This run uses the ASAP7 PDK with modified .lib files. The gates' delay, capacitance and power values were changed, so the results differ from those of the original ASAP7. The other PDK files (.lef, .gds, wire RC) are unchanged.

**config.mk**
```make
export PLATFORM = asap7
export DESIGN_NAME = mem_port_arbiter_flat
export DESIGN_NICKNAME = d
export VERILOG_FILES = /design/src/rtl/mem_port_arbiter_pkg.sv /design/src/rtl/mem_port_arbiter_if.sv /design/src/rtl/mem_port_arbiter_rsp_tracker.sv /design/src/rtl/mem_port_arbiter.sv /design/src/flat_wrapper.sv
export SDC_FILE = /design/constraint.sdc
export NUM_CORES = 1
export LEC_CHECK = 0
export BC_NLDM_LIB_FILES = /design/modified/asap7sc7p5t_AO_RVT_FF_nldm_211120.lib /design/modified/asap7sc7p5t_INVBUF_RVT_FF_nldm_220122.lib /design/modified/asap7sc7p5t_OA_RVT_FF_nldm_211120.lib /design/modified/asap7sc7p5t_SIMPLE_RVT_FF_nldm_211120.lib /design/modified/asap7sc7p5t_SEQ_RVT_FF_nldm_220123.lib
export BUFFER_PORTS_ARGS = -buffer_cell BUFx4_ASAP7_75t_R
export CORE_UTILIZATION = 36
export CORNER = BC
export DETAILED_ROUTE_END_ITERATION = 16
export PLACE_DENSITY = 0.89
export SLEW_MARGIN = 20
export SYNTH_ARGS = -nofsm -noshare
export SYNTH_HDL_FRONTEND = slang
export SYNTH_HIERARCHICAL = 1
export SYNTH_MINIMUM_KEEP_SIZE = 0
export SYNTH_SLANG_ARGS = --single-unit
```
**constraint.sdc**
```tcl
# times in ps, capacitances in fF
create_clock -name clk -period 150 [get_ports clk]
set_clock_uncertainty 5 [all_clocks]
set_input_delay 15 -clock clk [delete_from_list [all_inputs] [get_ports clk]]
set_output_delay 15 -clock clk [all_outputs]
set_load 1 [all_outputs]
```
**src/rtl/mem_port_arbiter_pkg.sv**
```systemverilog
// Shared types for the unified instruction/data RAM port: owner tags,
// arbiter state and the response tag carried down the read-latency pipe.
package arm_mem_pkg;

  localparam int MEM_ADDR_W = 11;
  localparam int MEM_DATA_W = 32;

  typedef enum logic [1:0] {OWN_NONE, OWN_IF, OWN_D} mem_owner_e;

  typedef enum logic {ARB_NORMAL, ARB_FETCH_PRIO} arb_state_e;

  typedef struct packed {
    logic       vld;
    mem_owner_e own;
  } rsp_tag_t;

endpackage

```
**src/rtl/mem_port_arbiter_if.sv**
```systemverilog
// Fetch, load/store and RAM-side signals of the shared memory port.
// slave is the arbiter's view; master is the requester/RAM side.
interface mem_port_arbiter_if #(
  parameter int ADDR_W = arm_mem_pkg::MEM_ADDR_W,
  parameter int DATA_W = arm_mem_pkg::MEM_DATA_W
);
  logic              if_req;
  logic [ADDR_W-1:0] if_addr;
  logic              if_gnt;
  logic              if_rvalid;
  logic [DATA_W-1:0] if_rdata;

  logic              d_req;
  logic              d_we;
  logic [ADDR_W-1:0] d_addr;
  logic [DATA_W-1:0] d_wdata;
  logic              d_gnt;
  logic              d_rvalid;
  logic [DATA_W-1:0] d_rdata;

  logic [ADDR_W-1:0] mem_addr;
  logic              mem_wren;
  logic [DATA_W-1:0] mem_wdata;
  logic [DATA_W-1:0] mem_rdata;

  modport slave (
    input  if_req, if_addr, d_req, d_we, d_addr, d_wdata, mem_rdata,
    output if_gnt, if_rvalid, if_rdata, d_gnt, d_rvalid, d_rdata,
           mem_addr, mem_wren, mem_wdata
  );

  modport master (
    output if_req, if_addr, d_req, d_we, d_addr, d_wdata, mem_rdata,
    input  if_gnt, if_rvalid, if_rdata, d_gnt, d_rvalid, d_rdata,
           mem_addr, mem_wren, mem_wdata
  );
endinterface

```
**src/rtl/mem_port_arbiter_rsp_tracker.sv**
```systemverilog
// Carries one {valid, owner} tag per granted read through the RAM read
// latency and steers mem_rdata to the port that issued the read.
module mem_rsp_tracker
  import arm_mem_pkg::*;
#(
  parameter int RD_LAT = 1,
  parameter int DATA_W = MEM_DATA_W
) (
  input  logic              clk,
  input  logic              rst_n,
  input  rsp_tag_t          push,
  input  logic [DATA_W-1:0] mem_rdata,
  output logic              if_rvalid,
  output logic [DATA_W-1:0] if_rdata,
  output logic              d_rvalid,
  output logic [DATA_W-1:0] d_rdata
);

  rsp_tag_t [RD_LAT:1] tag_pipe;
  rsp_tag_t            tag_out;

  always_ff @(posedge clk or negedge rst_n) begin
    if (!rst_n) begin
      tag_pipe <= '0;
    end else begin
      tag_pipe[1] <= push;
      for (int i = 2; i <= RD_LAT; i++) tag_pipe[i] <= tag_pipe[i-1];
    end
  end

  assign tag_out   = tag_pipe[RD_LAT];
  assign if_rvalid = tag_out.vld && (tag_out.own == OWN_IF);
  assign d_rvalid  = tag_out.vld && (tag_out.own == OWN_D);
  // Non-owning port sees zero so stale data never leaks across requesters.
  assign if_rdata  = if_rvalid ? mem_rdata : '0;
  assign d_rdata   = d_rvalid  ? mem_rdata : '0;

endmodule

```
**src/rtl/mem_port_arbiter.sv**
```systemverilog
// Arbitrates the single RAM port between fetch and load/store: data wins
// by default, fetch is forced through after FETCH_STARVE_MAX lost cycles.
module mem_port_arbiter
  import arm_mem_pkg::*;
#(
  parameter int ADDR_W           = MEM_ADDR_W,
  parameter int DATA_W           = MEM_DATA_W,
  parameter int RD_LAT           = 1,
  parameter int FETCH_STARVE_MAX = 4
) (
  input logic               clk,
  input logic               rst_n,
  mem_port_arbiter_if.slave bus
);

  localparam int CNT_W = $clog2(FETCH_STARVE_MAX + 1);
  localparam logic [CNT_W-1:0] CNT_MAX = CNT_W'(FETCH_STARVE_MAX);

  arb_state_e        state_q, state_d;
  logic [CNT_W-1:0]  cnt_q, cnt_d;
  logic [ADDR_W-1:0] addr_q;
  logic              if_win, d_win;
  rsp_tag_t          push;

  always_ff @(posedge clk or negedge rst_n) begin
    if (!rst_n) begin
      state_q <= ARB_NORMAL;
      cnt_q   <= '0;
      addr_q  <= '0;
    end else begin
      state_q <= state_d;
      cnt_q   <= cnt_d;
      addr_q  <= bus.mem_addr;
    end
  end

  always_comb begin
    if_win  = 1'b0;
    d_win   = 1'b0;
    state_d = state_q;
    cnt_d   = cnt_q;
    if (rst_n) begin
      unique case (state_q)
        ARB_NORMAL: begin
          d_win  = bus.d_req;
          if_win = bus.if_req && !bus.d_req;
        end
        ARB_FETCH_PRIO: begin
          if_win = bus.if_req;
          d_win  = bus.d_req && !bus.if_req;
        end
        default: ;
      endcase
    end

    if (if_win)
      cnt_d = '0;
    else if (d_win && bus.if_req && (cnt_q < CNT_MAX))
      cnt_d = cnt_q + CNT_W'(1);

    unique case (state_q)
      ARB_NORMAL:
        if (cnt_d == CNT_MAX) state_d = ARB_FETCH_PRIO;
      ARB_FETCH_PRIO:
        // A withdrawn fetch also clears the count so NORMAL is not re-entered saturated.
        if (if_win || !bus.if_req) begin
          state_d = ARB_NORMAL;
          cnt_d   = '0;
        end
      default: ;
    endcase
  end

  assign bus.if_gnt    = if_win;
  assign bus.d_gnt     = d_win;
  assign bus.mem_wren  = d_win && bus.d_we;
  assign bus.mem_wdata = d_win ? bus.d_wdata : '0;
  assign bus.mem_addr  = if_win ? bus.if_addr : (d_win ? bus.d_addr : addr_q);

  always_comb begin
    push = '0;
    if (if_win) begin
      push.vld = 1'b1;
      push.own = OWN_IF;
    end else if (d_win && !bus.d_we) begin
      push.vld = 1'b1;
      push.own = OWN_D;
    end
  end

  mem_rsp_tracker #(
    .RD_LAT (RD_LAT),
    .DATA_W (DATA_W)
  ) u_rsp (
    .clk       (clk),
    .rst_n     (rst_n),
    .push      (push),
    .mem_rdata (bus.mem_rdata),
    .if_rvalid (bus.if_rvalid),
    .if_rdata  (bus.if_rdata),
    .d_rvalid  (bus.d_rvalid),
    .d_rdata   (bus.d_rdata)
  );

endmodule

```
**src/flat_wrapper.sv**
```systemverilog
// flat-port wrapper written by rule: the top's interface ports become plain ports
module mem_port_arbiter_flat import arm_mem_pkg::*;
#(
  parameter int ADDR_W           = MEM_ADDR_W,
  parameter int DATA_W           = MEM_DATA_W,
  parameter int RD_LAT           = 1,
  parameter int FETCH_STARVE_MAX = 4
)
  (clk, rst_n, bus_if_req, bus_if_addr, bus_d_req, bus_d_we, bus_d_addr, bus_d_wdata, bus_mem_rdata, bus_if_gnt, bus_if_rvalid, bus_if_rdata, bus_d_gnt, bus_d_rvalid, bus_d_rdata, bus_mem_addr, bus_mem_wren, bus_mem_wdata);
  mem_port_arbiter_if #(.ADDR_W(ADDR_W), .DATA_W(DATA_W)) bus_i ();
  input logic clk;
  input logic rst_n;
  input wire logic [$bits(bus_i.if_req)-1:0] bus_if_req;
  input wire logic [$bits(bus_i.if_addr)-1:0] bus_if_addr;
  input wire logic [$bits(bus_i.d_req)-1:0] bus_d_req;
  input wire logic [$bits(bus_i.d_we)-1:0] bus_d_we;
  input wire logic [$bits(bus_i.d_addr)-1:0] bus_d_addr;
  input wire logic [$bits(bus_i.d_wdata)-1:0] bus_d_wdata;
  input wire logic [$bits(bus_i.mem_rdata)-1:0] bus_mem_rdata;
  output wire logic [$bits(bus_i.if_gnt)-1:0] bus_if_gnt;
  output wire logic [$bits(bus_i.if_rvalid)-1:0] bus_if_rvalid;
  output wire logic [$bits(bus_i.if_rdata)-1:0] bus_if_rdata;
  output wire logic [$bits(bus_i.d_gnt)-1:0] bus_d_gnt;
  output wire logic [$bits(bus_i.d_rvalid)-1:0] bus_d_rvalid;
  output wire logic [$bits(bus_i.d_rdata)-1:0] bus_d_rdata;
  output wire logic [$bits(bus_i.mem_addr)-1:0] bus_mem_addr;
  output wire logic [$bits(bus_i.mem_wren)-1:0] bus_mem_wren;
  output wire logic [$bits(bus_i.mem_wdata)-1:0] bus_mem_wdata;
  assign bus_i.if_req = bus_if_req;
  assign bus_i.if_addr = bus_if_addr;
  assign bus_i.d_req = bus_d_req;
  assign bus_i.d_we = bus_d_we;
  assign bus_i.d_addr = bus_d_addr;
  assign bus_i.d_wdata = bus_d_wdata;
  assign bus_i.mem_rdata = bus_mem_rdata;
  assign bus_if_gnt = bus_i.if_gnt;
  assign bus_if_rvalid = bus_i.if_rvalid;
  assign bus_if_rdata = bus_i.if_rdata;
  assign bus_d_gnt = bus_i.d_gnt;
  assign bus_d_rvalid = bus_i.d_rvalid;
  assign bus_d_rdata = bus_i.d_rdata;
  assign bus_mem_addr = bus_i.mem_addr;
  assign bus_mem_wren = bus_i.mem_wren;
  assign bus_mem_wdata = bus_i.mem_wdata;
  mem_port_arbiter #(.ADDR_W(ADDR_W), .DATA_W(DATA_W), .RD_LAT(RD_LAT), .FETCH_STARVE_MAX(FETCH_STARVE_MAX)) u_core (.clk(clk), .rst_n(rst_n), .bus(bus_i));
endmodule
```
**asap7_excerpts/config.mk**
```make
# Some lines of asap7/config.mk
# The design's config.mk overrides what is set with ?=.
export DONT_USE_CELLS          = *x1p*_ASAP7* *xp*_ASAP7*
export DONT_USE_CELLS          += SDF* ICG*
export MIN_ROUTING_LAYER       ?= M2
export MIN_CLK_ROUTING_LAYER   ?= M4
export MAX_ROUTING_LAYER       ?= M7
```
**asap7_excerpts/tech.lef**
```lef
# Some lines of asap7/lef/asap7_tech_1x_201209.lef
LAYER M1
  TYPE ROUTING ;
  DIRECTION VERTICAL ;
  PITCH 0.036 ;
  WIDTH 0.018 ;
END M1
LAYER M2
  TYPE ROUTING ;
  DIRECTION HORIZONTAL ;
  WIDTH 0.018 ;
  PITCH 0.045 0.036 ;
END M2
LAYER M3
  TYPE ROUTING ;
  DIRECTION VERTICAL ;
  PITCH 0.036 ;
  WIDTH 0.018 ;
END M3
LAYER M4
  TYPE ROUTING ;
  DIRECTION HORIZONTAL ;
  PITCH 0.048 ;
  WIDTH 0.024 ;
END M4
LAYER M5
  TYPE ROUTING ;
  DIRECTION VERTICAL ;
  PITCH 0.048 ;
  WIDTH 0.024 ;
END M5
LAYER M6
  TYPE ROUTING ;
  DIRECTION HORIZONTAL ;
  PITCH 0.064 ;
  WIDTH 0.032 ;
END M6
LAYER M7
  TYPE ROUTING ;
  DIRECTION VERTICAL ;
  PITCH 0.064 ;
  WIDTH 0.032 ;
  TYPE ROUTING ;
  DIRECTION VERTICAL ;
END M7
# Some lines of asap7/lef/asap7sc7p5t_28_R_1x_220121a.lef
SITE asap7sc7p5t
  CLASS CORE ;
  SIZE 0.054 BY 0.270 ;
END asap7sc7p5t
```
**asap7_excerpts/setRC.tcl**
```tcl
# Some lines of asap7/setRC.tcl
# Resistance in kohm and capacitance in fF, per um of wire. Final timing uses extracted values instead.
set_layer_rc -layer M2 -resistance 4.62311E-02 -capacitance 1.84542E-01
set_layer_rc -layer M3 -resistance 3.63251E-02 -capacitance 1.53955E-01
set_layer_rc -layer M4 -resistance 2.03083E-02 -capacitance 1.89434E-01
set_layer_rc -layer M5 -resistance 1.93005E-02 -capacitance 1.71593E-01
set_layer_rc -layer M6 -resistance 1.18619E-02 -capacitance 1.76146E-01
set_layer_rc -layer M7 -resistance 1.25311E-02 -capacitance 1.47030E-01
set_wire_rc -signal -resistance 3.23151E-02 -capacitance 1.73323E-01
set_wire_rc -clock -resistance 5.13971E-02 -capacitance 1.44549E-01
```
**asap7_excerpts/modified/cells.lib**
```liberty
/* modified .lib (not the original values) */
/* An excerpt, not the whole library; the values are the modified ones that the flow read. It holds,
   for a selection of cell families, the type with the most total area after synthesis of the first
   run. Some cells of the worst setup path after layout of the first run are included. Some of that
   path's arcs have their delay table, with only the index points near the path's slews and loads.
   Of an arc's conditions, only those that set its delay on the path are kept. Further tables are
   examples, with their first few index points only. All files have the units and conditions of the
   first. Other cells, attributes and tables are omitted. */
/* /design/modified/asap7sc7p5t_AO_RVT_FF_nldm_211120.lib (modified) */
library (asap7sc7p5t_AO_RVT_FF_nldm_211120) {
  delay_model : table_lookup;
  capacitive_load_unit (1,ff);
  leakage_power_unit : "1pW";
  time_unit : "1ps";
  voltage_unit : "1V";
  input_threshold_pct_fall : 50;
  input_threshold_pct_rise : 50;
  nom_voltage : 0.77;
  output_threshold_pct_fall : 50;
  output_threshold_pct_rise : 50;
  slew_lower_threshold_pct_fall : 10;
  slew_lower_threshold_pct_rise : 10;
  slew_upper_threshold_pct_fall : 90;
  slew_upper_threshold_pct_rise : 90;
  lu_table_template (delay_template_7x7_x1) {
    variable_1 : input_net_transition;
    variable_2 : total_output_net_capacitance;
  }
  cell (AO21x1_ASAP7_75t_R) {
    area : 0.08748;
    leakage_power () {
      value : 134.505;
    }
    pin (Y) {
      direction : output;
      function : "(A1 * A2) + (B)";
      max_capacitance : 46.08;
    }
    pin (A1) {
      direction : input;
      capacitance : 0.527007;
      rise_capacitance : 0.527007;
      fall_capacitance : 0.519857;
    }
    pin (A2) {
      direction : input;
      capacitance : 0.539047;
      rise_capacitance : 0.539047;
      fall_capacitance : 0.538901;
    }
    pin (B) {
      direction : input;
      capacitance : 0.539294;
      rise_capacitance : 0.532795;
      fall_capacitance : 0.539294;
    }
  }
  cell (AO21x2_ASAP7_75t_R) {
    area : 0.10206;
    pin (Y) {
      direction : output;
      function : "(A1 * A2) + (B)";
      max_capacitance : 92.16;
      timing () {
        related_pin : "A2";
        timing_sense : positive_unate;
        timing_type : combinational;
        cell_rise (delay_template_7x7_x1) {
          index_1 ("20, 40");
          index_2 ("1.44, 2.88, 5.76, 11.52");
          values ( \
            "24.1642, 27.3396, 32.8318, 42.8358", \
            "28.9062, 32.1325, 37.7427, 47.7971" \
          );
        }
      }
    }
    pin (A1) {
      direction : input;
      capacitance : 0.52669;
      rise_capacitance : 0.52669;
      fall_capacitance : 0.520971;
    }
    pin (A2) {
      direction : input;
      capacitance : 0.540224;
      rise_capacitance : 0.54016;
      fall_capacitance : 0.540224;
    }
    pin (B) {
      direction : input;
      capacitance : 0.540439;
      rise_capacitance : 0.534324;
      fall_capacitance : 0.540439;
    }
  }
}
/* /design/modified/asap7sc7p5t_INVBUF_RVT_FF_nldm_220122.lib (modified) */
library (asap7sc7p5t_INVBUF_RVT_FF_nldm_211120) {
  lu_table_template (delay_template_7x7_x1) {
    variable_1 : input_net_transition;
    variable_2 : total_output_net_capacitance;
  }
  cell (BUFx6f_ASAP7_75t_R) {
    area : 0.1458;
    leakage_power () {
      value : 469.674;
    }
    pin (Y) {
      direction : output;
      function : "A";
      max_capacitance : 184.32;
      timing () {
        related_pin : "A";
        timing_sense : positive_unate;
        timing_type : combinational;
        cell_fall (delay_template_7x7_x1) {
          index_1 ("5, 10, 20");
          index_2 ("11.52, 23.04, 46.08");
          values ( \
            "15.713, 20.4777, 29.5377", \
            "17.3901, 22.1452, 31.2042", \
            "20.3791, 25.1315, 34.2145" \
          );
        }
      }
    }
    pin (A) {
      direction : input;
      capacitance : 1.39982;
      rise_capacitance : 1.39982;
      fall_capacitance : 1.3961;
    }
  }
  cell (INVx1_ASAP7_75t_R) {
    area : 0.04374;
    leakage_power () {
      value : 38.4871;
    }
    pin (Y) {
      direction : output;
      function : "!A";
      max_capacitance : 46.08;
    }
    pin (A) {
      direction : input;
      capacitance : 0.74525;
      rise_capacitance : 0.745209;
      fall_capacitance : 0.74525;
    }
  }
  cell (INVx2_ASAP7_75t_R) {
    area : 0.05832;
    pin (Y) {
      direction : output;
      function : "!A";
      max_capacitance : 92.16;
      timing () {
        related_pin : "A";
        timing_sense : negative_unate;
        timing_type : combinational;
        cell_fall (delay_template_7x7_x1) {
          index_1 ("20, 40");
          index_2 ("2.88, 5.76");
          values ( \
            "8.3688, 12.0283", \
            "10.7336, 15.6199" \
          );
        }
      }
    }
    pin (A) {
      direction : input;
      capacitance : 1.43929;
      rise_capacitance : 1.43824;
      fall_capacitance : 1.43929;
    }
  }
}
/* /design/modified/asap7sc7p5t_OA_RVT_FF_nldm_211120.lib (modified) */
library (asap7sc7p5t_OA_RVT_FF_nldm_211120) {
  lu_table_template (delay_template_7x7_x1) {
    variable_1 : input_net_transition;
    variable_2 : total_output_net_capacitance;
  }
  power_lut_template (power_template_7x7_x1) {
    variable_1 : input_transition_time;
    variable_2 : total_output_net_capacitance;
  }
  cell (OA211x2_ASAP7_75t_R) {
    area : 0.11664;
    leakage_power () {
      value : 221.937;
    }
    pin (Y) {
      direction : output;
      function : "(A1 * B * C) + (A2 * B * C)";
      max_capacitance : 92.16;
      internal_power () {
        related_pin : "C";
        when : "(!A1 * A2 * B)";
        rise_power (power_template_7x7_x1) {
          index_1 ("5, 10");
          index_2 ("1.44, 2.88");
          values ( \
            "0.268477, 0.275495", \
            "0.265987, 0.272768" \
          );
        }
      }
    }
    pin (A1) {
      direction : input;
      capacitance : 0.551989;
      rise_capacitance : 0.547372;
      fall_capacitance : 0.551989;
    }
    pin (A2) {
      direction : input;
      capacitance : 0.581827;
      rise_capacitance : 0.581468;
      fall_capacitance : 0.581827;
    }
    pin (B) {
      direction : input;
      capacitance : 0.445757;
      rise_capacitance : 0.445757;
      fall_capacitance : 0.438897;
    }
    pin (C) {
      direction : input;
      capacitance : 0.456206;
      rise_capacitance : 0.456206;
      fall_capacitance : 0.447925;
    }
  }
  cell (OAI21x1_ASAP7_75t_R) {
    area : 0.11664;
    pin (Y) {
      direction : output;
      function : "(!A1 * !A2) + (!B)";
      max_capacitance : 46.08;
      timing () {
        related_pin : "B";
        timing_sense : negative_unate;
        timing_type : combinational;
        when : "(!A1 * A2)";
        cell_fall (delay_template_7x7_x1) {
          index_1 ("10, 20");
          index_2 ("1.44, 2.88, 5.76");
          values ( \
            "9.64827, 12.6666, 18.7088", \
            "12.0911, 15.6904, 21.8228" \
          );
        }
      }
    }
    pin (A1) {
      direction : input;
      capacitance : 1.26399;
      rise_capacitance : 1.26399;
      fall_capacitance : 1.24942;
    }
    pin (A2) {
      direction : input;
      capacitance : 1.1005;
      rise_capacitance : 1.09916;
      fall_capacitance : 1.1005;
    }
    pin (B) {
      direction : input;
      capacitance : 1.40647;
      rise_capacitance : 1.40584;
      fall_capacitance : 1.40647;
    }
  }
}
/* /design/modified/asap7sc7p5t_SIMPLE_RVT_FF_nldm_211120.lib (modified) */
library (asap7sc7p5t_SIMPLE_RVT_FF_nldm_250407) {
  lu_table_template (delay_template_7x7) {
    variable_1 : input_net_transition;
    variable_2 : total_output_net_capacitance;
  }
  power_lut_template (power_template_7x7) {
    variable_1 : input_transition_time;
    variable_2 : total_output_net_capacitance;
  }
  cell (AND4x2_ASAP7_75t_R) {
    area : 0.11664;
    cell_leakage_power : 181.56;
    leakage_power () {
      value : 181.56;
    }
    pin (Y) {
      direction : output;
      function : "(A * B * C * D)";
      max_capacitance : 92.16;
      timing () {
        related_pin : "A";
        timing_sense : positive_unate;
        timing_type : combinational;
        cell_rise (delay_template_7x7) {
          index_1 ("5, 10, 20");
          index_2 ("1.44, 2.88");
          values ( \
            "35.5249, 40.4063", \
            "37.2774, 42.1533", \
            "41.2064, 46.0729" \
          );
        }
      }
      internal_power () {
        related_pin : "D";
        rise_power (power_template_7x7) {
          index_1 ("5, 10, 20");
          index_2 ("1.44, 2.88, 5.76");
          values ( \
            "0.471737, 0.473327, 0.484207", \
            "0.464884, 0.4668, 0.477738", \
            "0.457024, 0.458646, 0.470231" \
          );
        }
      }
    }
    pin (A) {
      direction : input;
      capacitance : 0.676553;
      rise_capacitance : 0.675441;
      fall_capacitance : 0.676553;
    }
    pin (B) {
      direction : input;
      capacitance : 0.632051;
      rise_capacitance : 0.632051;
      fall_capacitance : 0.620797;
    }
    pin (C) {
      direction : input;
      capacitance : 0.629708;
      rise_capacitance : 0.629708;
      fall_capacitance : 0.61809;
    }
    pin (D) {
      direction : input;
      capacitance : 0.647971;
      rise_capacitance : 0.647971;
      fall_capacitance : 0.635377;
    }
  }
  cell (NAND2x1_ASAP7_75t_R) {
    area : 0.08748;
    cell_leakage_power : 103.692;
    leakage_power () {
      value : 103.692;
    }
    pin (Y) {
      direction : output;
      function : "(!A) + (!B)";
      max_capacitance : 46.08;
    }
    pin (A) {
      direction : input;
      capacitance : 1.07898;
      rise_capacitance : 1.07898;
      fall_capacitance : 1.04531;
    }
    pin (B) {
      direction : input;
      capacitance : 1.08055;
      rise_capacitance : 1.07894;
      fall_capacitance : 1.08055;
    }
  }
  cell (NAND2x2_ASAP7_75t_R) {
    area : 0.1458;
    pin (Y) {
      direction : output;
      function : "(!A) + (!B)";
      max_capacitance : 92.16;
      timing () {
        related_pin : "B";
        timing_sense : negative_unate;
        timing_type : combinational;
        cell_rise (delay_template_7x7) {
          index_1 ("5, 10, 20");
          index_2 ("1.44, 2.88, 5.76");
          values ( \
            "8.11846, 10.8064, 15.9144", \
            "10.1414, 12.8536, 17.9859", \
            "13.018, 16.5949, 22.295" \
          );
        }
      }
    }
    pin (A) {
      direction : input;
      capacitance : 2.09909;
      rise_capacitance : 2.09909;
      fall_capacitance : 2.03619;
    }
    pin (B) {
      direction : input;
      capacitance : 2.22176;
      rise_capacitance : 2.21795;
      fall_capacitance : 2.22176;
    }
  }
  cell (NOR2x1_ASAP7_75t_R) {
    area : 0.08748;
    cell_leakage_power : 87.1585;
    leakage_power () {
      value : 87.1585;
    }
    pin (Y) {
      direction : output;
      function : "(!A * !B)";
      max_capacitance : 46.08;
      timing () {
        related_pin : "A";
        timing_sense : negative_unate;
        timing_type : combinational;
        cell_rise (delay_template_7x7) {
          index_1 ("5, 10, 20");
          index_2 ("0.72, 1.44, 2.88");
          values ( \
            "8.78647, 11.2328, 16.0174", \
            "10.3647, 12.8891, 17.6977", \
            "12.398, 15.4077, 20.7508" \
          );
        }
      }
    }
    pin (A) {
      direction : input;
      capacitance : 0.849763;
      rise_capacitance : 0.821145;
      fall_capacitance : 0.849763;
    }
    pin (B) {
      direction : input;
      capacitance : 0.861268;
      rise_capacitance : 0.861268;
      fall_capacitance : 0.859739;
    }
  }
  cell (OR2x2_ASAP7_75t_R) {
    area : 0.08748;
    cell_leakage_power : 230.686;
    leakage_power () {
      value : 230.686;
    }
    pin (Y) {
      direction : output;
      function : "(A) + (B)";
      max_capacitance : 92.16;
      timing () {
        related_pin : "A";
        timing_sense : positive_unate;
        timing_type : combinational;
        cell_rise (delay_template_7x7) {
          index_1 ("5, 10");
          index_2 ("1.44, 2.88");
          values ( \
            "17.4261, 20.2996", \
            "19.3302, 22.1962" \
          );
        }
      }
    }
    pin (A) {
      direction : input;
      capacitance : 0.551154;
      rise_capacitance : 0.539051;
      fall_capacitance : 0.551154;
    }
    pin (B) {
      direction : input;
      capacitance : 0.54916;
      rise_capacitance : 0.54916;
      fall_capacitance : 0.548612;
    }
  }
  cell (TIEHIx1_ASAP7_75t_R) {
    area : 0.04374;
    cell_leakage_power : 1.427;
    leakage_power () {
      value : 1.427;
    }
    pin (H) {
      direction : output;
      function : "1";
    }
  }
  cell (XOR2x1_ASAP7_75t_R) {
    area : 0.17496;
    cell_leakage_power : 188.359;
    leakage_power () {
      value : 188.359;
    }
    pin (Y) {
      direction : output;
      function : "(A * !B) + (!A * B)";
      max_capacitance : 46.08;
      timing () {
        related_pin : "A";
        timing_sense : non_unate;
        timing_type : combinational;
        cell_rise (delay_template_7x7) {
          index_1 ("5, 10, 20");
          index_2 ("0.72, 1.44");
          values ( \
            "9.35872, 11.6301", \
            "10.6623, 12.9441", \
            "12.6774, 15.3147" \
          );
        }
      }
    }
    pin (A) {
      direction : input;
      capacitance : 1.36036;
      rise_capacitance : 1.36036;
      fall_capacitance : 1.35016;
    }
    pin (B) {
      direction : input;
      capacitance : 1.35754;
      rise_capacitance : 1.35754;
      fall_capacitance : 1.30842;
    }
  }
}
/* /design/modified/asap7sc7p5t_SEQ_RVT_FF_nldm_220123.lib (modified) */
library (asap7sc7p5t_SEQ_RVT_FF_nldm_220123) {
  lu_table_template (delay_template_7x7) {
    variable_1 : input_net_transition;
    variable_2 : total_output_net_capacitance;
  }
  power_lut_template (passive_power_template_7x1) {
    variable_1 : input_transition_time;
  }
  cell (DFFASRHQNx1_ASAP7_75t_R) {
    area : 0.37908;
    leakage_power () {
      value : 263.126;
    }
    pin (QN) {
      direction : output;
      function : "IQN";
      max_capacitance : 46.08;
      timing () {
        related_pin : "CLK";
        timing_sense : non_unate;
        timing_type : rising_edge;
        cell_rise (delay_template_7x7) {
          index_1 ("20, 40");
          index_2 ("2.88, 5.76, 11.52");
          values ( \
            "42.9599, 51.1871, 65.2068", \
            "46.299, 54.5255, 68.5396" \
          );
        }
      }
    }
    pin (CLK) {
      direction : input;
      capacitance : 0.387427;
      rise_capacitance : 0.387427;
      fall_capacitance : 0.387278;
      internal_power () {
        when : "(!D * !RESETN * !SETN * !QN)";
        rise_power (passive_power_template_7x1) {
          index_1 ("5, 10, 20");
          values ( \
            "0.46161, 0.454931, 0.448461" \
          );
        }
      }
    }
    pin (D) {
      direction : input;
      capacitance : 0.48004;
      rise_capacitance : 0.48004;
      fall_capacitance : 0.477793;
    }
    pin (RESETN) {
      direction : input;
      capacitance : 0.61824;
      rise_capacitance : 0.61824;
      fall_capacitance : 0.616233;
    }
    pin (SETN) {
      direction : input;
      capacitance : 0.896634;
      rise_capacitance : 0.894825;
      fall_capacitance : 0.896634;
    }
    ff (IQN,IQNN) {
      clear : "!SETN";
      clocked_on : "CLK";
      next_state : "!D";
      preset : "!RESETN";
    }
  }
}
```
# results with the modified .lib
Yosys cells after proc, flatten, opt, wreduce, memory -nomap -nowiden
Cells that the tools add are included.
{"block": "classes", "shift": 0, "eq_ne": 3, "n_addsub": 1, "bitwise": 1, "multipliers": 0, "n_lt_le_gt_ge": 1, "muxes": 18, "n_div": 0, "n_reduce_logical": 12}
{"operator": "two-way mux 32 bit", "n": 3}
{"operator": "two-way mux 11 bit", "n": 2}
{"operator": "two-way mux 3 bit", "n": 6}
{"operator": "logical AND 1 bit", "n": 8}
{"operator": "case mux 1 bit (2 select lines)", "n": 3}
{"operator": "two-way mux 1 bit", "n": 4}
{"operator": "adder 3 x 1 -> 3 bit (second input constant)", "n": 1}
{"operator": "== test 3 bit (second input constant)", "n": 1}
{"operator": "logical NOT 1 bit", "n": 3}
{"operator": "less-than comparator 3 bit (second input constant)", "n": 1}
{"operator": "== test 2 x 1 -> 1 bit (second input constant)", "n": 1}
{"operator": "== test 2 bit (second input constant)", "n": 1}
{"operator": "logical OR 1 bit", "n": 1}
{"operator": "NOT 1 bit", "n": 1}
{"block": "word_totals", "ff_bits": 18, "romBits": 0, "ramBits": 0, "memories": 0, "inputBits": 91, "latchBits": 0}

Logic depth before layout (Yosys ltp)
Gate-level depths: netlist of the first run.
{"block": "depth", "word_depth": 11, "ltp_mapped": 6, "depth_no_buf": 5}

Hierarchy
The synthesis of the first run kept the hierarchy.
{"module": "mem_port_arbiter", "n_inst": 1, "cells_per_inst": 142, "area_per_inst_um2": 17.161}
{"module": "mem_rsp_tracker", "n_inst": 1, "cells_per_inst": 89, "area_per_inst_um2": 10.162}

Worst setup path before layout of the first run
Ideal clock, no wire load.
{"block": "synth_timing", "path_kind": "register to register", "startpoint": "register u_core.state_q", "endpoint": "register u_core.cnt_q[0]", "arrival_ps": 141.3, "path_stages_with_launch": 6, "setup_slack_ps": -8.6, "setup_time_ps": 12.3, "n_path_buf": 2, "path_cell_list": "DFFASRHQNx1 > BUFx6f > AND5x1 > AO21x1 > AO32x1 > BUFx2"}
{"block": "synth_via", "elab_chain_len": 9, "elab_cells_between_ends": 12, "classes_between": "mux (8); bitwise (1); reduce/logical (3)"}
{"element": "from (decl)", "line_no": "mem_port_arbiter.sv:19", "rtl": "arb_state_e state_q, state_d;"}
{"element": "from (signal assigned)", "line_no": "mem_port_arbiter.sv:31", "rtl": "state_q <= state_d;"}
{"element": "NOT 1 bit", "line_no": "mem_port_arbiter.sv:43", "rtl": "unique case (state_q)"}
{"element": "case mux 1 bit (2 select lines)", "line_no": "mem_port_arbiter.sv:43"}
{"element": "two-way mux 1 bit", "line_no": "mem_port_arbiter.sv:42", "rtl": "if (rst_n) begin"}
{"element": "logical AND 1 bit (2 in series)", "line_no": "mem_port_arbiter.sv:58", "rtl": "else if (d_win && bus.if_req && (cnt_q < CNT_MAX))"}
{"element": "two-way mux 3 bit", "line_no": "mem_port_arbiter.sv:58"}
{"element": "two-way mux 3 bit", "line_no": "mem_port_arbiter.sv:56", "rtl": "if (if_win)"}
{"element": "two-way mux 3 bit", "line_no": "mem_port_arbiter.sv:66", "rtl": "if (if_win || !bus.if_req) begin"}
{"element": "two-way mux 3 bit *", "line_no": "mem_port_arbiter.sv:61", "rtl": "unique case (state_q)"}
{"element": "named net u_core.cnt_d[0]", "line_no": "mem_port_arbiter.sv:20", "rtl": "logic [CNT_W-1:0] cnt_q, cnt_d;"}
{"element": "to (signal assigned)", "line_no": "mem_port_arbiter.sv:32", "rtl": "cnt_q <= cnt_d;"}
{"element": "to (decl)", "line_no": "mem_port_arbiter.sv:20"}
The timed path passes the listed nets; every way through them passes the cells marked *.

Final worst setup path of the first run
{"block": "layout_timing", "startpoint": "register u_core.state_q", "endpoint": "output port bus_mem_addr[9]"}
{"block": "layout_via", "elab_chain_len": 5, "elab_cells_between_ends": 7, "classes_between": "mux (6); bitwise (1)"}
{"element": "NOT 1 bit", "line_no": "mem_port_arbiter.sv:43"}
{"element": "case mux 1 bit (2 select lines)", "line_no": "mem_port_arbiter.sv:43"}
{"element": "two-way mux 1 bit", "line_no": "mem_port_arbiter.sv:42"}
{"element": "two-way mux 11 bit", "line_no": "mem_port_arbiter.sv:78", "rtl": "assign bus.mem_addr = if_win ? bus.if_addr : (d_win ? bus.d_addr : addr_q);"}
{"element": "two-way mux 11 bit *", "line_no": "mem_port_arbiter.sv:78"}
{"element": "to (decl)", "line_no": "flat_wrapper.sv:26", "rtl": "output wire logic [$bits(bus_i.mem_addr)-1:0] bus_mem_addr;"}
Mark *: on every way between the ends. The rest lies on a longest branch, timed or not.

Cells and area after synthesis of the first run, for the excerpt's cell types
{"lib_cell": "DFFASRHQNx1", "n": 18, "total_area_um2": 6.823}
{"lib_cell": "AND4x2", "n": 29, "total_area_um2": 3.383}
{"lib_cell": "OA211x2", "n": 12, "total_area_um2": 1.400}
{"lib_cell": "OAI21x1", "n": 11, "total_area_um2": 1.283}
{"lib_cell": "AO21x1", "n": 13, "total_area_um2": 1.137}
{"lib_cell": "NAND2x1", "n": 12, "total_area_um2": 1.050}
{"lib_cell": "BUFx6f", "n": 6, "total_area_um2": 0.875}
{"lib_cell": "INVx1", "n": 16, "total_area_um2": 0.700}
{"lib_cell": "NOR2x1", "n": 3, "total_area_um2": 0.262}
{"lib_cell": "OR2x2", "n": 3, "total_area_um2": 0.262}
{"lib_cell": "XOR2x1", "n": 1, "total_area_um2": 0.175}
{"lib_cell": "INVx2", "n": 2, "total_area_um2": 0.117}
{"lib_cell": "TIEHIx1", "n": 2, "total_area_um2": 0.087}
{"lib_cell": "types not in the excerpt (15)", "n": 103, "total_area_um2": 9.769}
{"lib_cell": "all cells", "n": 231, "total_area_um2": 27.323}

Cell delays on the worst setup path of the routed design of the first run
Extracted parasitics: loads include the wires, and delays are computed at the effective capacitance, not at the whole load.
{"block": "layout_path_start", "path_kind": "register to output", "launch_clk_at_ps": 31.2}
{"lib_cell": "DFFASRHQNx1", "pins": "CLK->QN", "edge_in_out": "rise->rise", "input_wire_delay_ps": 0.0, "input_transition_ps": 20.1, "fanout": 4, "load_fF": 4.52, "cell_delay_ps": 47.1, "out_arrival_ps": 78.3}
{"lib_cell": "AO21x2", "pins": "A2->Y", "edge_in_out": "rise->rise", "input_wire_delay_ps": 0.8, "input_transition_ps": 33.2, "fanout": 3, "load_fF": 3.69, "cell_delay_ps": 31.8, "out_arrival_ps": 110.9}
{"lib_cell": "INVx2", "pins": "A->Y", "edge_in_out": "rise->fall", "input_wire_delay_ps": 0.6, "input_transition_ps": 20.2, "fanout": 4, "load_fF": 5.34, "cell_delay_ps": 11.3, "out_arrival_ps": 122.8}
{"lib_cell": "BUFx6f", "pins": "A->Y", "edge_in_out": "fall->fall", "input_wire_delay_ps": 0.4, "input_transition_ps": 15.4, "fanout": 6, "load_fF": 14.61, "cell_delay_ps": 19.5, "out_arrival_ps": 142.6}
{"lib_cell": "NAND2x2", "pins": "B->Y", "edge_in_out": "fall->rise", "input_wire_delay_ps": 1.6, "input_transition_ps": 17.5, "fanout": 1, "load_fF": 1.72, "cell_delay_ps": 12.9, "out_arrival_ps": 157.1}
{"lib_cell": "OAI21x1", "pins": "B->Y", "edge_in_out": "rise->fall", "input_wire_delay_ps": 0.2, "input_transition_ps": 14.1, "fanout": 2, "load_fF": 2.66, "cell_delay_ps": 13.3, "out_arrival_ps": 170.6}
{"lib_cell": "BUFx4f", "pins": "A->Y", "edge_in_out": "fall->fall", "input_wire_delay_ps": 0.3, "input_transition_ps": 18.1, "fanout": 1, "load_fF": 1.27, "cell_delay_ps": 15.4, "out_arrival_ps": 186.4}
{"block": "layout_capture", "arrival_ps": 186.6, "required_time_ps": 130.0, "setup_slack_ps": -56.6}

# results with the modified .lib
==> flow_metrics.tcl, run 1 <==
set metrics [dict create \
    nets 584 \
    clk_path_buf_depth 2 \
    rows 31 \
    finalWorstSetupSlack_ps -56.6 \
    cts_tree "built" \
    ys_ff_latch 18 \
    drc 0 \
    drtIter0Drc 68 \
    fin_crit_ps 207 \
    dieArea_sq_um 115 \
    multi_input_area_sq_um 22.3 \
    comb_power_share_pct 57.4 \
    vdd_drop_max_mv 4.21 \
    violations "negative setup slack" \
    grt_pass1_vias 3599 \
    gr-total-overflow 0 \
    power.share.sequential_pct 33.3 \
    arrival_ps 187 \
    synthCells 231 \
    clk_pin_slew_ps 20 \
    vias 3779 \
    power.share.switching_pct 31.6 \
    r2r_start "u_core/state_q$_DFF_PN0_" \
    grt_max_degree 17 \
    finalWeightedCongestion 0.588 \
    rr_worst_depth 5 \
    r2r_end "u_core/cnt_q[1]$_DFF_PN0_" \
    setup_violations 125 \
    m3_length_microns 716 \
    startpoint_type "flip-flop" \
    dp_hpwl_microns 871 \
    ctsHtreeMaxLevel 1 \
    core_area_sq_um 72.3 \
    worst_slew_pin_slew_ps 40.1 \
    internal_power_w 0.000554 \
    fmax_mhz 4840 \
    crit_path_max_fanout 6 \
    wire_per_inst_microns 2.63 \
    ant_nets 0 \
    grt_pass1_wl_microns 1990 \
    switching_power_w 0.000256 \
    yosysUniqueCellTypes 28 \
    grt_usage_pct 14.0 \
    clock_sinks 18 \
    initial_utilization_pct 37.8 \
    die_h_microns 10.7 \
    power.density_nw_per_um2 12500 \
    p_leak_nw 102 \
    rsz0062_at_grt "true" \
    numPortBuffers 202 \
    die_w_microns 10.7 \
    fillCellCount 225 \
    cts_root_buf "BUFx2" \
    fin_util_pct 89.8 \
    drt-pass1-iter-count 3 \
    syn_area_sq_um 27.3 \
    whs_ps 3.21 \
    hp-class "in2async" \
    slew-limit-headroom_pct 87.5 \
    register_area_sq_um 6.82 \
    final_hold_viol_count 0 \
    wirelength_microns 1460 \
    pwr-share-clk_pct 9.3 \
    slew_violations 0 \
    maxCapViolCount 0 \
    syn_to_final_growth_pct 138 \
    vias_per_cell 6.82 \
    routed-wl-m4_microns 215 \
    period_share_pct 138 \
    worstPathRequired_ps 130 \
    cts_inserted_buffers 3 \
    outcome "finished, violations left" \
    yosysSeqAreaShare_pct 25.0 \
    reg2reg_slack_ps -26 \
    clock_latency_ps 31 \
    yosys_warnings 34 \
    drive_gt1_share_pct 81.3 \
    avgSynthCellArea_sq_um 0.118 \
    antenna_cells 0 \
    io_pins 203 \
    path_class "reg2out" \
    cp-end-kind "primary output" \
    m2_length_microns 431 \
]
==> flip-flops by register name (all words and copies together), names as in the netlist <==
signal	count
u_core/u_rsp/tag_out	3
u_core/cnt_q	3
u_core/addr_q	11
u_core/state_q	1
==> layout by cell type, fill, tap and decap left out, types with 2 or more instances in the layout <==
master	synthesis	final
AND4x1	3	3
INVx1	16	16
AND3x1	6	6
DFFASRHQNx1	18	18
BUFx12f	0	3
OAI21x1	11	11
OR2x2	3	3
AND3x4	0	29
NAND2x1	12	2
BUFx3	7	19
BUFx4	0	96
AND4x2	29	29
AO21x1	13	12
NOR2x2	1	2
AND2x4	1	30
TIEHIx1	2	18
BUFx5	0	6
AND2x2	35	6
BUFx6f	6	92
BUFx4f	4	40
NAND2x2	0	10
OA211x2	12	12
NOR2x1	3	2
INVx3	1	3
BUFx2	10	14
==> cell families (layout without fill, tap and decap cells) <==
kind of cell,count (synthesis),after routing,share of synthesized area [%]
other,2,18,0.320
and+or+nand+nor,126,126,45.8
xor gates and xnor gates,1,1,0.640
buffers and inverters,46,291,13.1
DFF,18,18,25.0
AOI/OAI and AO/OA,38,38,15.2
==> worst max path at each step <==
stage / slack, ps / cells past startpoint / startpoint / endpoint
final: -57 / 6 / u_core/state_q$_DFF_PN0_ / bus_mem_addr[9]
after global routing: -60 / 6 / u_core/state_q$_DFF_PN0_ / bus_mem_addr[9]
after CTS: -50 / 5 / u_core/state_q$_DFF_PN0_ / bus_mem_addr[4]
after detailed placement: -23 / 7 / rst_n / bus_mem_wdata[12]
after global placement: -21 / 7 / rst_n / bus_mem_addr[2]
after floorplan: 0.1 / 5 / u_core/state_q$_DFF_PN0_ / u_core/cnt_q[1]$_DFF_PN0_
==> cell usage after synthesis <==
master        n  area (sq um)
AND2x2       35          3.06
AND2x4        1         0.146
AND3x1        6         0.525
AND3x2       30          3.06
AND4x1        3         0.306
AND4x2       29          3.38
AND5x1        1         0.117
AO21x1       13          1.14
AO32x1        1         0.117
BUFx2        10         0.729
BUFx3         7         0.612
BUFx4f        4         0.467
BUFx6f        6         0.875
DFFASRHQNx1  18          6.82
INVx1        16         0.700
INVx2         2         0.117
INVx3         1        0.0729
NAND2x1      12          1.05
NOR2x1        3         0.262
NOR2x2        1         0.146
OA211x2      12          1.40
OA31x2        1         0.219
OAI21x1      11          1.28
OR2x2         3         0.262
OR3x1         1        0.0875
OR4x1         1         0.102
TIEHIx1       2        0.0875
XOR2x1        1         0.175
==> metal layers <==
| metal | GRT usage, % | part of all wire [%] | up-vias |
|---|---|---|---|
| M7 | 0 | 0 | - |
| M6 | 0 | 0 | 0 |
| M5 | 5.51 | 6.5 | 2 |
| M4 | 5.95 | 15 | 116 |
| M3 | 29.8 | 49 | 414 |
| M2 | 26.9 | 30 | 1942 |
| M1 | - | - | 1305 |
==> layout make-up <==
| class | count | area share (%) |
|---|---|---|
| clock buffers | 3 | 0.337 |
| clock inverters | 1 | 0.0673 |
| inverters | 19 | 1.44 |
| multi-input cells | 165 | 34.4 |
| flip-flops and latches | 18 | 10.5 |
| well taps | 62 | 2.78 |
| tie cells | 18 | 1.21 |
| repair buffers | 268 | 49.3 |
==> power groups by stage <==
stage           Clock, W  Combinational [W]  Sequential [W]
4_1_cts        0.0000747           0.000428        0.000268
2_1_floorplan          0           0.000177        0.000270
5_1_grt        0.0000800           0.000477        0.000271
3_5_place_dp           0           0.000353        0.000274
3_3_place_gp           0           0.000349        0.000273
6_report       0.0000753           0.000465        0.000270
==> critical path, cell delays in order, from the launching register on <==
cell,delay [ps]
DFFASRHQNx1,47
AO21x2,32
INVx2,11
BUFx6f,19
NAND2x2,13
OAI21x1,13
BUFx4f,15
==> repair_timing <==
action | 4_1_cts | 5_1_grt
endpoints found under the hold margin | 25 | 3
gates cloned | 12 | 1
setup buffers | 5 | 7
resized for setup | 246 | 51
hold buffers | 8 | 3
pin swaps | 93 | 62
endpoints found under the setup margin | 116 | 127
==> through the flow <==
stage               TNS, ps  std cells  power [W]  worst slack, ps  instance area (sq um)
floorplan                 0        247   0.000447            0.141                   28.2
global placement       -881        515   0.000622            -21.0                   51.3
detailed placement     -970        515   0.000627            -23.3                   51.3
CTS                   -4330        544   0.000771            -49.8                   62.1
global route          -5661        554   0.000828            -59.8                   65.0
finish                -5202        554   0.000810            -56.6                   65.0
No activity file was read; power rests on OpenSTA's default activity.
==> inputs of run 2 (changes only) <==
--- a/config.mk
+++ b/config.mk
@@ -10,7 +10,7 @@
 export CORE_UTILIZATION = 36
 export CORNER = BC
 export DETAILED_ROUTE_END_ITERATION = 16
-export PLACE_DENSITY = 0.89
+export PLACE_DENSITY = 0.8
 export SLEW_MARGIN = 20
 export SYNTH_ARGS = -nofsm -noshare
 export SYNTH_HDL_FRONTEND = slang
# results with the modified .lib
==> flow_metrics.tcl, run 2 (synthesis gave the netlist of run 1 again) <==
set metrics [dict create \
    most-common-layout-cells "BUFx4 (98), BUFx6f (96), BUFx4f (36), AND2x4 (35)" \
    setup_violations 117 \
    largest-register "u_core/addr_q" \
    ant_nets 0 \
    fin_crit_ps 203 \
    tns_ps -4604 \
    io_pins 203 \
    power.share.switching_pct 31.4 \
    power.density_nw_per_um2 12400 \
    finalWorstSetupSlack_ps -52.5 \
    fin_util_pct 90.3 \
    drive_gt1_share_pct 79.9 \
    slew-limit-headroom_pct 85.7 \
    fmax_mhz 4940 \
    slew_violations 0 \
    p_leak_nw 104 \
    gr-total-overflow 0 \
    clk_path_buf_depth 2 \
    antenna_cells 0 \
    worst_slew_pin_slew_ps 45.7 \
    multi_input_area_sq_um 22.2 \
    vdd_drop_max_mv 4.40 \
    gr-max-usage-layer "M3" \
    finalWeightedCongestion 0.589 \
    grt_max_degree 21 \
    maxCapViolCount 0 \
    dieArea_sq_um 115 \
    grtUsagem4_pct 5.27 \
    drc 0 \
    clock_latency_ps 31 \
    power.share.sequential_pct 33.3 \
    grt_usage_pct 13.2 \
    startpoint_type "flip-flop" \
    outcome "finished, violations left" \
    die_h_microns 10.7 \
    r2r_start "u_core/state_q$_DFF_PN0_" \
    vias_per_cell 6.88 \
    grt_pass1_vias 3543 \
    worstPathRequired_ps 130 \
    internal_power_w 0.000555 \
    grtUsagem2_pct 25.6 \
    nets 584 \
    initial_utilization_pct 37.8 \
    cp-end-kind "primary output" \
    register_area_sq_um 6.82 \
    fillCellCount 221 \
    crit_path_max_fanout 10 \
    r2r_end "u_core/cnt_q[1]$_DFF_PN0_" \
    ctsHtreeMaxLevel 1 \
    largest_reg_flops 11 \
    rsz0062_at_grt "true" \
    grt_pass1_wl_microns 1910 \
    rr_worst_depth 5 \
    final_common_cell "BUFx4" \
    hp-class "in2reg" \
    reg2reg_slack_ps -13 \
    core_area_sq_um 72.3 \
    wirelength_microns 1470 \
    vias 3814 \
    pwr-share-clk_pct 9.5 \
    drt-pass1-iter-count 4 \
    syn_to_final_growth_pct 139 \
    violations "negative setup slack" \
    period_share_pct 135 \
    cp-startpoint "u_core/state_q$_DFF_PN0_" \
    arrival_ps 183 \
    cts_root_buf "BUFx2" \
    path_class "reg2out" \
    final_hold_viol_count 0 \
    grt_use_m3_pct 27.8 \
    dp_hpwl_microns 801 \
    numPortBuffers 202 \
    switching_power_w 0.000254 \
    cts_tree "built" \
    clk_pin_slew_ps 20 \
    comb_power_share_pct 57.2 \
    drtIter0Drc 72 \
    clock_sinks 18 \
    die_w_microns 10.7 \
    cts_inserted_buffers 3 \
    critical_path.endpoint "bus_mem_addr[4]" \
    min_from "bus_if_addr[8]" \
    wire_per_inst_microns 2.65 \
    rows 31 \
]
[run 2: cell types whose count changed in the layout (fill, tap and decap cells not counted), moves of 5 or more]
cell,change
AND2x2,-5
NAND2x2,-6
NAND2x1,+6
AND2x4,+5
[run 2: what timing repair did]
item	CTS	global route
gates cloned	20	4
setup buffers	8	5
setup endpoints to repair	116	118
hold buffers	2	5
gates resized for setup	245	70
endpoints found under the hold margin	19	5
pin swaps	75	75
[run 2: worst min path at each step]
stage	endpoint	cells after the start
floorplan	u_core/addr_q[0]$_DFF_PN0_	0
global placement	u_core/u_rsp/tag_out[1]$_DFF_PN0_	2
detailed placement	u_core/u_rsp/tag_out[1]$_DFF_PN0_	2
CTS	u_core/addr_q[7]$_DFF_PN0_	3
global route	u_core/addr_q[9]$_DFF_PN0_	3
finish	u_core/addr_q[8]$_DFF_PN0_	3
[run 2: layout make-up]
class                           instances  area share [%]
Tap cell                               62            2.77
Sequential cell                        18            10.4
Timing Repair Buffer                  263            49.0
Multi-Input combinational cell        165            34.0
Timing Repair inverter                  5           0.647
Clock inverter                          1          0.0670
Clock buffer                            3           0.335
Tie cell                               18            1.21
Inverter                               19            1.50
[run 2: power by group through the flow]
stage               combinational (W)  clock (W)  sequential, W
floorplan                    0.000177          0       0.000270
global placement             0.000344          0       0.000273
detailed placement           0.000346          0       0.000273
CTS                          0.000419  0.0000774       0.000268
global route                 0.000474  0.0000816       0.000270
finish                       0.000463  0.0000766       0.000269
[run 2: worst max-delay path: stages (launching register included)]
cell and delay [ps]:
DFFASRHQNx1 45, BUFx3 23, OA211x2 25, AO21x1 24
OAI21x1 13, BUFx4 20
[run 2: routing by layer]
metal  routed length [microns]  up-vias
M3                         706      435
M4                         208      138
M6                           0        0
M2                         439     1934
M1                           -     1305
M5                         113        2
M7                           0        -
[run 2: per-stage QoR]
stage / hold slack (ps) / instance area, sq um / std cells / worst slack, ps / power [W]
global placement: 29.1 / 50.7 / 507 / -19.8 / 0.000617
CTS: 0.720 / 61.2 / 541 / -49.0 / 0.000765
finish: 1.28 / 65.3 / 554 / -52.5 / 0.000808
floorplan: -4.37 / 28.2 / 247 / 0.141 / 0.000447
detailed placement: 29.0 / 50.7 / 507 / -21.3 / 0.000620
global route: 0.0433 / 65.3 / 554 / -55.9 / 0.000826
==> inputs of run 3 (changes only) <==
--- a/config.mk
+++ b/config.mk
@@ -10,6 +10,7 @@
 export CORE_UTILIZATION = 36
 export CORNER = BC
 export DETAILED_ROUTE_END_ITERATION = 16
+export MAX_ROUTING_LAYER = M5
 export PLACE_DENSITY = 0.8
 export SLEW_MARGIN = 20
 export SYNTH_ARGS = -nofsm -noshare
# results with the modified .lib
==> flow_metrics.tcl, run 3 (synthesis gave the netlist of run 1 again) <==
set metrics [dict create \
    outcome "finished, violations left" \
    violations "negative setup slack" \
    fin_crit_ps 201 \
    rsz0062_at_grt "true" \
    comb_power_share_pct 55.9 \
    drive_gt1_share_pct 80.9 \
    antenna_cells 0 \
    fillCellCount 259 \
    arrival_ps 181 \
    gr-total-overflow 0 \
    most-common-layout-cells "BUFx4 (115), BUFx6f (76), BUFx4f (34), AND3x4 (29), AND4x2 (29)" \
    power.share.sequential_pct 34.5 \
    core_area_sq_um 72.3 \
    grt_pass1_vias 3437 \
    dp_hpwl_microns 806 \
    finalWorstSetupSlack_ps -50.9 \
    power_w 0.000780 \
    ctsHtreeMaxLevel 1 \
    grt_use_m3_pct 25.7 \
    final_common_cell "BUFx4" \
    largest-register "u_core/addr_q" \
    final_hold_viol_count 0 \
    numPortBuffers 202 \
    cts_root_buf "BUFx2" \
    cts_tree "built" \
    register_area_sq_um 6.82 \
    maxCapViolCount 0 \
    power.density_nw_per_um2 12400 \
    drc 0 \
    grtUsagem2_pct 25.9 \
    vias 3576 \
    period_share_pct 134 \
    syn_to_final_growth_pct 130 \
    clock_latency_ps 30 \
    grtUsagem4_pct 4.00 \
    die_h_microns 10.7 \
    p_leak_nw 96.5 \
    vdd_drop_max_mv 4.21 \
    io_pins 203 \
    rows 31 \
    grt_usage_pct 16.5 \
    nets 579 \
    initial_utilization_pct 37.8 \
    power.share.switching_pct 30.7 \
    clk_pin_slew_ps 20 \
    fin_util_pct 87.1 \
    grt_max_degree 21 \
    cp-end-kind "primary output" \
    worstPathRequired_ps 130 \
    wire_per_inst_microns 2.34 \
    startpoint_type "flip-flop" \
    setup_violations 118 \
    internal_power_w 0.000540 \
    drtIter0Drc 122 \
    ant_nets 0 \
    dieArea_sq_um 115 \
    largest_reg_flops 11 \
    fmax_mhz 4980 \
    crit_path_max_fanout 9 \
    grt_pass1_wl_microns 1820 \
    tns_ps -4699 \
    gr-max-usage-layer "M2" \
    fin_area_sq_um 63.0 \
    drt-pass1-iter-count 3 \
    wirelength_microns 1280 \
    die_w_microns 10.7 \
    switching_power_w 0.000240 \
    finalWeightedCongestion 0.614 \
    slew_violations 0 \
    placed_cell_area_sq_um 50.7 \
    multi_input_area_sq_um 21.7 \
    clk_path_buf_depth 2 \
    worst_slew_pin_slew_ps 48.6 \
    slew-limit-headroom_pct 84.8 \
    clock_sinks 18 \
    path_class "reg2out" \
    hp-class "in2reg" \
    pwr-share-clk_pct 9.6 \
    cts_inserted_buffers 3 \
    vias_per_cell 6.51 \
]
run 3: changes by cell type in the layout (fill, tap and decap cells not counted), moves of 6 or more:
cell / previous run / this run
AND2x2: 1 / 16
AND2x4: 35 / 20
BUFx4: 98 / 115
BUFx6f: 96 / 76
NAND2x1: 8 / 2
NAND2x2: 4 / 10
run 3: worst paths after layout:
path,startpoint,to,slack [ps],cells past startpoint
max in group asynchronous,rst_n,u_core/cnt_q[1]$_DFF_PN0_,117,3
worst max register to register,u_core/state_q$_DFF_PN0_,u_core/cnt_q[1]$_DFF_PN0_,-13,5
worst min-delay path,bus_if_addr[0],u_core/addr_q[0]$_DFF_PN0_,0.2,3
worst min register to register,u_core/addr_q[0]$_DFF_PN0_,u_core/addr_q[0]$_DFF_PN0_,43,2
min in group asynchronous,rst_n,u_core/addr_q[2]$_DFF_PN0_,9,3
worst max-delay path,u_core/state_q$_DFF_PN0_,bus_mem_addr[10],-51,6
run 3: metrics by stage:
step,hold slack [ps],worst slack (ps),std cells
finish,0.158,-50.9,549
global route,0.260,-56.3,549
detailed placement,29.3,-21.3,507
CTS,0.461,-49.7,538
global placement,29.0,-20.0,507
floorplan,-4.37,0.141,247
run 3: layer usage:
layer / vias up / wire [microns]
M1: 1295 / -
M2: 1841 / 416
M3: 325 / 614
M4: 115 / 150
M5: 0 / 103
M6: 0 / 0
M7: - / 0
run 3: critical path, stage by stage (launching register included):
cell         delay [ps]
DFFASRHQNx1          45
OAI21x1              20
INVx3                14
BUFx3                19
NOR2x1               11
OA31x2               24
BUFx6f               12
run 3: timing repair:
action	CTS	global route
endpoints found under the setup margin	115	119
hold buffers	2	8
gates cloned	19	1
gates resized for setup	224	32
setup buffers	6	3
hold endpoints to repair	19	8
pin swaps	64	11
run 3: layout make-up:
type / instances / share of cell area, %
repair inverters: 3 / 0.440
repair buffers: 260 / 48.2
clock buffers: 3 / 0.347
multi-input cells: 165 / 34.4
tie cells: 18 / 1.25
flip-flops and latches: 18 / 10.8
inverters: 19 / 1.57
clock inverters: 1 / 0.0695
well taps: 62 / 2.87
run 3: power by group through the flow:
stage / Sequential [W] / Combinational (W) / Clock, W
2_1_floorplan: 0.000270 / 0.000177 / 0
3_3_place_gp: 0.000273 / 0.000344 / 0
5_1_grt: 0.000270 / 0.000449 / 0.0000805
4_1_cts: 0.000268 / 0.000409 / 0.0000764
3_5_place_dp: 0.000274 / 0.000346 / 0
6_report: 0.000269 / 0.000436 / 0.0000747
